### config.mk
export PLATFORM = asap7
export DESIGN_NAME = main_control_fsm
export DESIGN_NICKNAME = d
export VERILOG_FILES = /design/src/rtl/main_control_fsm.sv
export SDC_FILE = /design/constraint.sdc
export NUM_CORES = 1
export LEC_CHECK = 0
export ABC_AREA = 1
export BUFFER_PORTS_ARGS = -buffer_cell BUFx2_ASAP7_75t_R
export CAP_MARGIN = 0
export CORE_ASPECT_RATIO = 0.8
export CORE_MARGIN = 1
export CORE_UTILIZATION = 45
export CORNER = WC
export CTS_CLUSTER_DIAMETER = 25
export DETAILED_ROUTE_END_ITERATION = 7
export PLACE_DENSITY = 0.78
export SYNTH_ARGS = -nofsm -noshare
export SYNTH_HDL_FRONTEND = slang
export SYNTH_SLANG_ARGS = --single-unit
### constraint.sdc
# times in ps, capacitances in fF
create_clock -name clk_i -period 430 [get_ports clk_i]
set_input_delay 43 -clock clk_i [delete_from_list [all_inputs] [get_ports clk_i]]
set_output_delay 43 -clock clk_i [all_outputs]
set_load 1 [all_outputs]
### src/rtl/main_control_fsm.sv
// Multi-cycle main controller for the RV32I core: sequences fetch/decode/execute/
// memory/writeback and drives the datapath selects and write enables.
module main_control_fsm (
  input  logic       clk_i,
  input  logic       rst_ni,
  input  logic [6:0] op_i,
  input  logic       zero_i,
  input  logic       mem_ready_i,
  output logic       pc_write_o,
  output logic       adr_src_o,
  output logic       mem_write_o,
  output logic       ir_write_o,
  output logic       reg_write_o,
  output logic [1:0] result_src_o,
  output logic [1:0] alu_src_a_o,
  output logic [1:0] alu_src_b_o,
  output logic [1:0] alu_op_o,
  output logic [1:0] imm_src_o,
  output logic       instr_done_o,
  output logic       illegal_o,
  output logic [3:0] state_o
);

  typedef enum logic [3:0] {
    S_FETCH    = 4'd0,
    S_DECODE   = 4'd1,
    S_MEMADR   = 4'd2,
    S_MEMREAD  = 4'd3,
    S_MEMWB    = 4'd4,
    S_MEMWRITE = 4'd5,
    S_EXECUTER = 4'd6,
    S_EXECUTEI = 4'd7,
    S_ALUWB    = 4'd8,
    S_BEQ      = 4'd9,
    S_JAL      = 4'd10
  } state_t;

  localparam logic [6:0] OP_LW  = 7'b0000011;
  localparam logic [6:0] OP_SW  = 7'b0100011;
  localparam logic [6:0] OP_R   = 7'b0110011;
  localparam logic [6:0] OP_I   = 7'b0010011;
  localparam logic [6:0] OP_BEQ = 7'b1100011;
  localparam logic [6:0] OP_JAL = 7'b1101111;

  state_t     state_q, state_d;
  logic       pc_update, branch;
  logic       adr_src, mem_write, ir_write, reg_write, instr_done, illegal;
  logic [1:0] result_src, alu_src_a, alu_src_b, alu_op;

  always_ff @(posedge clk_i or negedge rst_ni) begin
    if (!rst_ni) state_q <= S_FETCH;
    else         state_q <= state_d;
  end

  always_comb begin
    state_d    = state_q;
    pc_update  = 1'b0;
    branch     = 1'b0;
    adr_src    = 1'b0;
    mem_write  = 1'b0;
    ir_write   = 1'b0;
    reg_write  = 1'b0;
    instr_done = 1'b0;
    illegal    = 1'b0;
    result_src = 2'b00;
    alu_src_a  = 2'b00;
    alu_src_b  = 2'b00;
    alu_op     = 2'b00;
    case (state_q)
      S_FETCH: begin
        alu_src_b  = 2'b10;
        result_src = 2'b10;
        ir_write   = mem_ready_i;
        pc_update  = mem_ready_i;
        if (mem_ready_i) state_d = S_DECODE;
      end
      S_DECODE: begin
        alu_src_a = 2'b01;
        alu_src_b = 2'b01;
        case (op_i)
          OP_LW, OP_SW: state_d = S_MEMADR;
          OP_R:         state_d = S_EXECUTER;
          OP_I:         state_d = S_EXECUTEI;
          OP_BEQ:       state_d = S_BEQ;
          OP_JAL:       state_d = S_JAL;
          default: begin
            state_d = S_FETCH;
            illegal = 1'b1;
          end
        endcase
      end
      S_MEMADR: begin
        alu_src_a = 2'b10;
        alu_src_b = 2'b01;
        state_d   = (op_i == OP_SW) ? S_MEMWRITE : S_MEMREAD;
      end
      S_MEMREAD: begin
        adr_src = 1'b1;
        if (mem_ready_i) state_d = S_MEMWB;
      end
      S_MEMWB: begin
        result_src = 2'b01;
        reg_write  = 1'b1;
        instr_done = 1'b1;
        state_d    = S_FETCH;
      end
      S_MEMWRITE: begin
        adr_src   = 1'b1;
        mem_write = 1'b1;
        if (mem_ready_i) begin
          instr_done = 1'b1;
          state_d    = S_FETCH;
        end
      end
      S_EXECUTER: begin
        alu_src_a = 2'b10;
        alu_op    = 2'b10;
        state_d   = S_ALUWB;
      end
      S_EXECUTEI: begin
        alu_src_a = 2'b10;
        alu_src_b = 2'b01;
        alu_op    = 2'b10;
        state_d   = S_ALUWB;
      end
      S_ALUWB: begin
        reg_write  = 1'b1;
        instr_done = 1'b1;
        state_d    = S_FETCH;
      end
      S_BEQ: begin
        alu_src_a  = 2'b10;
        alu_op     = 2'b01;
        branch     = 1'b1;
        instr_done = 1'b1;
        state_d    = S_FETCH;
      end
      S_JAL: begin
        alu_src_a = 2'b01;
        alu_src_b = 2'b10;
        pc_update = 1'b1;
        state_d   = S_ALUWB;
      end
      default: state_d = S_FETCH;
    endcase
  end

  // Immediate format depends only on the opcode so the extender settles early.
  always_comb begin
    case (op_i)
      OP_SW:   imm_src_o = 2'b01;
      OP_BEQ:  imm_src_o = 2'b10;
      OP_JAL:  imm_src_o = 2'b11;
      default: imm_src_o = 2'b00;
    endcase
  end

  // Enables are masked by reset so an in-flight store or write dies instantly.
  assign pc_write_o   = rst_ni & (pc_update | (branch & zero_i));
  assign mem_write_o  = rst_ni & mem_write;
  assign ir_write_o   = rst_ni & ir_write;
  assign reg_write_o  = rst_ni & reg_write;
  assign instr_done_o = rst_ni & instr_done;
  assign illegal_o    = rst_ni & illegal;
  assign adr_src_o    = adr_src;
  assign result_src_o = result_src;
  assign alu_src_a_o  = alu_src_a;
  assign alu_src_b_o  = alu_src_b;
  assign alu_op_o     = alu_op;
  assign state_o      = state_q;

endmodule
* After elaboration in Yosys (flattened, before gate mapping) *
Cells that the tools add are included.

word-level totals
  flip-flop bits (word level) = 4
  logic and storage cells = 62

cells by class
  eq/ne operators = 19
  mux-type cells = 21
  bitwise gates (word level) = 8
  reductions and logical operators = 13

operator list
  operator                                                               number
  4-bit case mux with 6 select lines                                     1
  4-bit case mux with 5 select lines                                     1
  4-bit by 3-bit equality test with 1-bit output, second input constant  4
  2-bit case mux with 2 select lines                                     4
  7-bit by 6-bit equality test with 1-bit output, second input constant  2
  7-bit equality test, second input constant                             2
  4-bit equality test, second input constant                             3
  4-bit two-way mux                                                      3
  2-bit OR reduction                                                     6
  3-bit OR reduction                                                     3
  4-bit by 2-bit equality test with 1-bit output, second input constant  2
  1-bit two-way mux                                                      8
  1-bit AND                                                              7
  7-bit by 2-bit equality test with 1-bit output, second input constant  1
  7-bit by 5-bit equality test with 1-bit output, second input constant  1
  2-bit inequality test, second input constant                           3
  2-bit case mux with 3 select lines                                     1
  6-bit OR reduction                                                     1
  4-bit by 1-bit equality test with 1-bit output, second input constant  1
  4-bit zero test                                                        1
  1-bit case mux with 2 select lines                                     2
  4-bit OR reduction                                                     1
  3-bit two-way mux                                                      1
  3-bit AND reduction                                                    1
  1-bit bitwise OR                                                       1

* Longest topological paths before layout *
Gate-level depths: netlist of the first run.

  word-level depth = 5
  mapped depth = 8

* Worst setup path before layout of the first run *
Ideal clock, no wire load.

  path type = reg2out
  start = reg state_q[2] (netlist: state_o[2])
  end = out pc_write_o
  arrival = 307.7 ps
  slack = 79.3 ps
  cell stages (with the launch flop) = 7
  cell sequence = DFFASRHQNx1 -> INVx4 -> NOR2x2 -> NAND2x1 -> INVx1 -> AO21x1 -> AO21x1

between the ends
  word-level cells in the longest chain between the ends = 5
  elaborated cells between the ends (all ways) = 8
  classes of those cells = eq/ne: 2; mux: 2; bitwise: 3; reduce/logical: 1

RTL lines
  item                    RTL line  text
  start, declared         45        state_t state_q, state_d;
  start signal, assigned  52        else state_q <= state_d;
  4-bit equality test     69        case (state_q)
  1-bit two-way mux       69
  1-bit AND               159       assign pc_write_o = rst_ni & (pc_update | (branch & zero_i));
  1-bit bitwise OR *      159
  1-bit AND *             159
  end, declared           9         output logic pc_write_o,

Every way passes the cells marked *; elsewhere a longest branch is shown, timed or not.

* Final worst setup path of the first run *
Ends and elaborated chain as after synthesis.

==> results of run 1 <==
==> worst max-delay path, delay by kind of cell (launching register included) <==
kind                   cells  cell delay (ps)
buffers and inverters      2               74
and+or+nand+nor            3              110
DFF                        1              118
AOI/OAI and AO/OA          1               33
==> power by group <==
group | internal [mW] | switching, mW | total [mW]
Combinational | 0.0394 | 0.0435 | 0.0831
Clock | 0.00545 | 0.00315 | 0.00860
Sequential | 0.00997 | 0.00158 | 0.0116
==> routing by layer <==
| layer | share of wire, % | vias up | wire length [um] |
|---|---|---|---|
| M5 | 7.0 | 0 | 15 |
| M1 | - | 357 | - |
| M2 | 36 | 454 | 76 |
| M3 | 42 | 64 | 90 |
| M4 | 14 | 17 | 31 |
| M6 | 0 | 0 | 0 |
| M7 | 0 | - | 0 |
==> placed cells by master, fill, tap and decap left out, types with 3 or more instances in the layout <==
master,synthesis,layout
DFFASRHQNx1,4,4
AOI21x1,4,4
NOR2x2,3,3
AND2x4,3,3
AO21x1,5,5
BUFx2,1,39
INVx1,8,8
TIEHIx1,1,4
AND2x2,5,5
NAND2x2,5,7
OAI21x1,6,6
NAND2x1,8,6
NOR2x1,7,7
==> area by class of cell <==
type	instances	area share, %
clock buffer	3	1.579
inverter	14	6.737
multi-input combinational	62	50.84
sequential	4	10.95
tap	30	6.316
tie	4	1.263
timing repair buffer	40	22.32
==> stage by stage <==
stage / std cells / utilization [%] / instance area (um^2) / TNS (ps) / setup WS (ps)
floorplan: 87 / - / 10.03 / 0 / 79.33
global placement: 146 / 60.76 / 12.76 / 0 / 38.31
detailed placement: 146 / 60.76 / 12.76 / 0 / 33.52
CTS: 156 / 65.07 / 13.66 / 0 / 3.927
global route: 157 / 65.97 / 13.85 / -5.706 / -5.706
finish: 157 / 65.97 / 13.85 / 0 / 1.161
==> cells by family (layout without fill, tap and decap cells) <==
logic type | count (synthesis) | after routing | synth area share (%)
buf+inv | 17 | 57 | 14.29
other cells | 1 | 4 | 0.4418
simple gates | 43 | 43 | 49.04
compound gates | 19 | 19 | 20.91
flops | 4 | 4 | 15.32
==> worst min path at each step <==
stage | to | slack, ps | cells past startpoint
floorplan | state_o[0] | 15 | 0
global placement | state_o[0] | 47 | 1
detailed placement | state_o[0] | 47 | 1
CTS | state_o[0] | 17 | 2
global route | state_o[0] | 16 | 2
finish | state_o[0] | 17 | 2
==> timing repair <==
action / in CTS / in global routing
gates resized for setup: 0 / 2
hold endpoints to repair: 4 / 0
hold buffers: 1 / 0
setup endpoints to repair: 2 / 2
setup buffers: 6 / 1
==> reports/summary.txt, run 1 <==
TritonCTS clock tree = built
CTS root buf = BUFx2
Seq/Total Area, Yosys = 15.32%
RSZ-0062 raised after global routing = yes
Grt M4 use = 3.059%
Final Max Tran Viols = 0
Worst skew pair latency = 50 ps
Area of the multi-input gates = 7.042 um^2
Hold slack = 16.60 ps
GR peak layer = M2
Routing usage on M3 = 11.98%
Final HPWL DP = 182.1 um
Initial Util = 47.15%
Worst setup path start = state_o[2]
Cell count after synthesis = 84
Final WL = 214 um
Worst EP required = 387 ps
CP max stage delay = 118 ps
Max-Slew Margin vs Limit = 73.58%
Drt drc = 0
Worst reg2reg startpoint = state_o[2]
Clock Skew = 2.511 ps
Status = finished clean
Most frequent cell on the critical path = AND2x4
Worst Path Arrival = 386 ps
Critical path startpoint category = register
Register-to-register setup slack = 70 ps
Routed vias/inst = 5.682
CTS buffer count = 3
GRT Total Usage = 6.376%
Post-synth top cells = INVx1 (8), NAND2x1 (8), NOR2x1 (7), OAI21x1 (6)
Vias in the first global route = 874
CP endpoint kind = output port
# setup viols final = 0
Antenna Cells = 0
Register area = 1.516 um^2
Fmax = 2332 MHz
M2 Usage GRT = 13.13%
Ports = 32
IO Port Bufs = 31
Period utilisation layout = 99.73%
P&R area growth vs syn = 39.91%
Layout cell share with drive strength beyond 1 = 56.69%
Clock tree sinks = 4
PD cells = 7454 mW/mm^2
Row count = 15
Synth area leaders = DFFASRHQNx1 (15%), NAND2x2 (7.4%), NAND2x1 (7.1%)
Mapped Area = 9.900 um^2
Largest area contributor in the netlist = DFFASRHQNx1
Synth warn = 1
Crit-path max FO = 6
Worst slew pin tran = 84.55 ps
Number of max-cap violations = 0
Most common flop cell mapped by yosys = DFFASRHQNx1
Setup crit end = pc_write_o
Number of routed nets with antenna violations = 0
Tot Pwr = 0.1032 mW
Leak = 199.1 nW
Placeable Area = 21.00 um^2
CP max-delay cell = DFFASRHQNx1
Pin count of the biggest net entering global routing = 11
Yosys top cell area share = 15.32%
Die Footprint = 44.86 um^2
Die H = 6.194 um
Pre-antenna DRT Iters = 2
Syn Area/Cell = 0.1179 um^2
Crit path cell chain = BUFx6f -> AND2x4 -> AND2x4 -> AND3x4 -> AO21x1 -> BUFx2
Final hold vios = 0
Via count = 892
First-pass GRT wire length = 356 um
Drt initial violations = 6
Maximum vdd drop = 4.276 mV
Final nets = 140
Worst Hold Class = in -> async
Clk slew on worst S/H paths = 15 ps
Max reg flops = 4
Reg2reg path depth = 8
Netlist cell types = 32
Die Wd = 7.243 um
Total grt overflow = 0
Fillers = 137
Deepest clock path buffer count = 2
R2r endpoint = state_o[2]
Critical setup path kind = reg -> out
Fin crit period = 428.8 ps
Final Wtd Congestion = 0.4781
FFs w/ async S/R, synth = 100.0%
FF+latch count, synth = 4
Wirelength per Cell = 1.363 um
H-tree levels = 1
(Power assumes the default switching activity.)
==> inputs of run 2 (changes only) <==
--- a/config.mk
+++ b/config.mk
@@ -14,7 +14,7 @@
 export CORNER = WC
 export CTS_CLUSTER_DIAMETER = 25
 export DETAILED_ROUTE_END_ITERATION = 7
-export PLACE_DENSITY = 0.78
+export PLACE_DENSITY = 0.76
 export SYNTH_ARGS = -nofsm -noshare
 export SYNTH_HDL_FRONTEND = slang
 export SYNTH_SLANG_ARGS = --single-unit
==> run 2 against run 1 <==
Compared with the run above: combinational power increased by 7.9%; cell area increased by 3.3%; register-to-register slack got worse by 30 ps; sequential share of layout area decreased by 0.35 points; clock skew increased by 0.18 ps; die area unchanged; via count increased by 5.9%; critical path depth unchanged; first-iteration DRC count increased by 100%; clock power increased by 3.1%; global-route usage about the same; wire length increased by 13%; critical endpoint unchanged; largest power group unchanged; highest routed layer unchanged.
==> reports/summary.txt, run 2 (same netlist as run 1, synthesis figures left out) <==
Die H = 6.194 um
Fmax = 2355 MHz
Fin worst setup slack = 5.430 ps
Die Wd = 7.243 um
Setup crit end = pc_write_o
Pin count of the biggest net entering global routing = 11
Final Wtd Congestion = 0.4892
Number of routed nets with antenna violations = 0
Period utilisation layout = 98.74%
Worst setup path start = state_o[2]
Ports = 32
Most frequent cells in the layout = BUFx2 (42), INVx1 (8), NAND2x2 (7)
Dpl cell area = 12.76 um^2
CTS root buf = BUFx2
Final instance area = 14.30 um^2
P&R area growth vs syn = 44.47%
Critical setup path kind = reg -> out
Routed vias/inst = 5.833
Deepest clock path buffer count = 2
Max-Slew Margin vs Limit = 73.12%
Final HPWL DP = 185.6 um
Clock tree sinks = 4
TritonCTS clock tree = built
CP endpoint kind = output port
Leak = 209.9 nW
Clk slew on worst S/H paths = 16 ps
Worst EP required = 387 ps
Drt initial violations = 12
Inst Count DP = 146
Row count = 15
Final Max Tran Viols = 0
RSZ-0062 raised after global routing = yes
Pre-antenna DRT Iters = 2
Drt drc = 0
Worst Path Arrival = 382 ps
Register-to-register setup slack = 41 ps
Layout cell share with drive strength beyond 1 = 59.09%
Worst skew pair latency = 50 ps
Fillers = 124
Final non-filler cell total = 162
Critical path startpoint category = register
Placeable Area = 21.00 um^2
# setup viols final = 0
Via count = 945
Die Footprint = 44.86 um^2
IO Port Bufs = 31
Total grt overflow = 0
Fin crit period = 424.6 ps
Commonest non-fill, non-tap cell in the layout = BUFx2
R2r endpoint = state_o[2]
Clock Skew = 2.695 ps
Final hold vios = 0
Antenna Cells = 0
Final nets = 145
PD cells = 7701 mW/mm^2
Final WL = 241 um
Pre-CTS WS = 36.60 ps
Wirelength per Cell = 1.488 um
Vias in the first global route = 897
CTS buffer count = 3
Max reg flops = 4
Worst Hold Class = in -> async
Status = finished clean
Crit-path max FO = 6
Worst slew pin tran = 86.00 ps
First-pass GRT wire length = 356 um
Maximum vdd drop = 4.369 mV
H-tree levels = 1
Number of max-cap violations = 0
Worst reg2reg startpoint = state_o[2]
Initial Util = 47.15%
Reg2reg path depth = 8
Tot Pwr = 0.1101 mW
GRT Total Usage = 6.391%
run 2: worst max-delay path, stage by stage (launching register included):
cell	delay [ps]
DFFASRHQNx1	119
BUFx6f	44
AND2x4	35
AND2x4	35
AND3x4	36
AO21x1	34
BUFx3	28
run 2: worst min path at each step:
stage | start | endpoint | slack (ps) | cells past startpoint
final | rst_ni | state_o[0] | 16 | 2
after global routing | rst_ni | state_o[0] | 13 | 2
after CTS | rst_ni | state_o[0] | 16 | 2
after detailed placement | rst_ni | state_o[0] | 48 | 1
after global placement | rst_ni | state_o[1] | 48 | 1
after floorplan | rst_ni | state_o[0] | 15 | 0
run 2: area by class of cell:
cell class,count,area (um^2),area share (%)
Tie cell,4,0.1750,1.223
Multi-Input combinational cell,62,7.100,49.64
Sequential cell,4,1.516,10.60
Tap cell,30,0.8748,6.116
Timing Repair Buffer,45,3.485,24.36
Inverter,14,0.9331,6.524
Clock buffer,3,0.2187,1.529
run 2: what timing repair did:
action,4_1_cts,5_1_grt
hold endpoints to repair,4,0
setup endpoints to repair,1,3
cloned,0,0
pin swaps,0,2
setup buffers,6,6
hold buffers,1,0
resized for setup,1,3
run 2: per-stage QoR:
stage / util, % / hold WS (ps) / TNS [ps]
after floorplan: - / 14.75 / 0
after global placement: 60.76 / 47.60 / 0
after detailed placement: 60.76 / 48.11 / 0
after CTS: 65.35 / 16.43 / 0
after global routing: 68.13 / 13.38 / -1.744
final: 68.13 / 16.30 / 0
run 2: routing by layer:
layer / GRT usage [%] / wire (um)
M2: 12.51 / 78
M3: 12.36 / 110
M4: 2.964 / 35
M5: 3.651 / 17
M6: 0 / 0
M7: 0 / 0
run 2: report_power, final:
group	internal, mW	total, mW	switching (mW)
clock network	0.00546	0.00887	0.00341
registers	0.00996	0.0116	0.00160
logic	0.0432	0.0897	0.0463
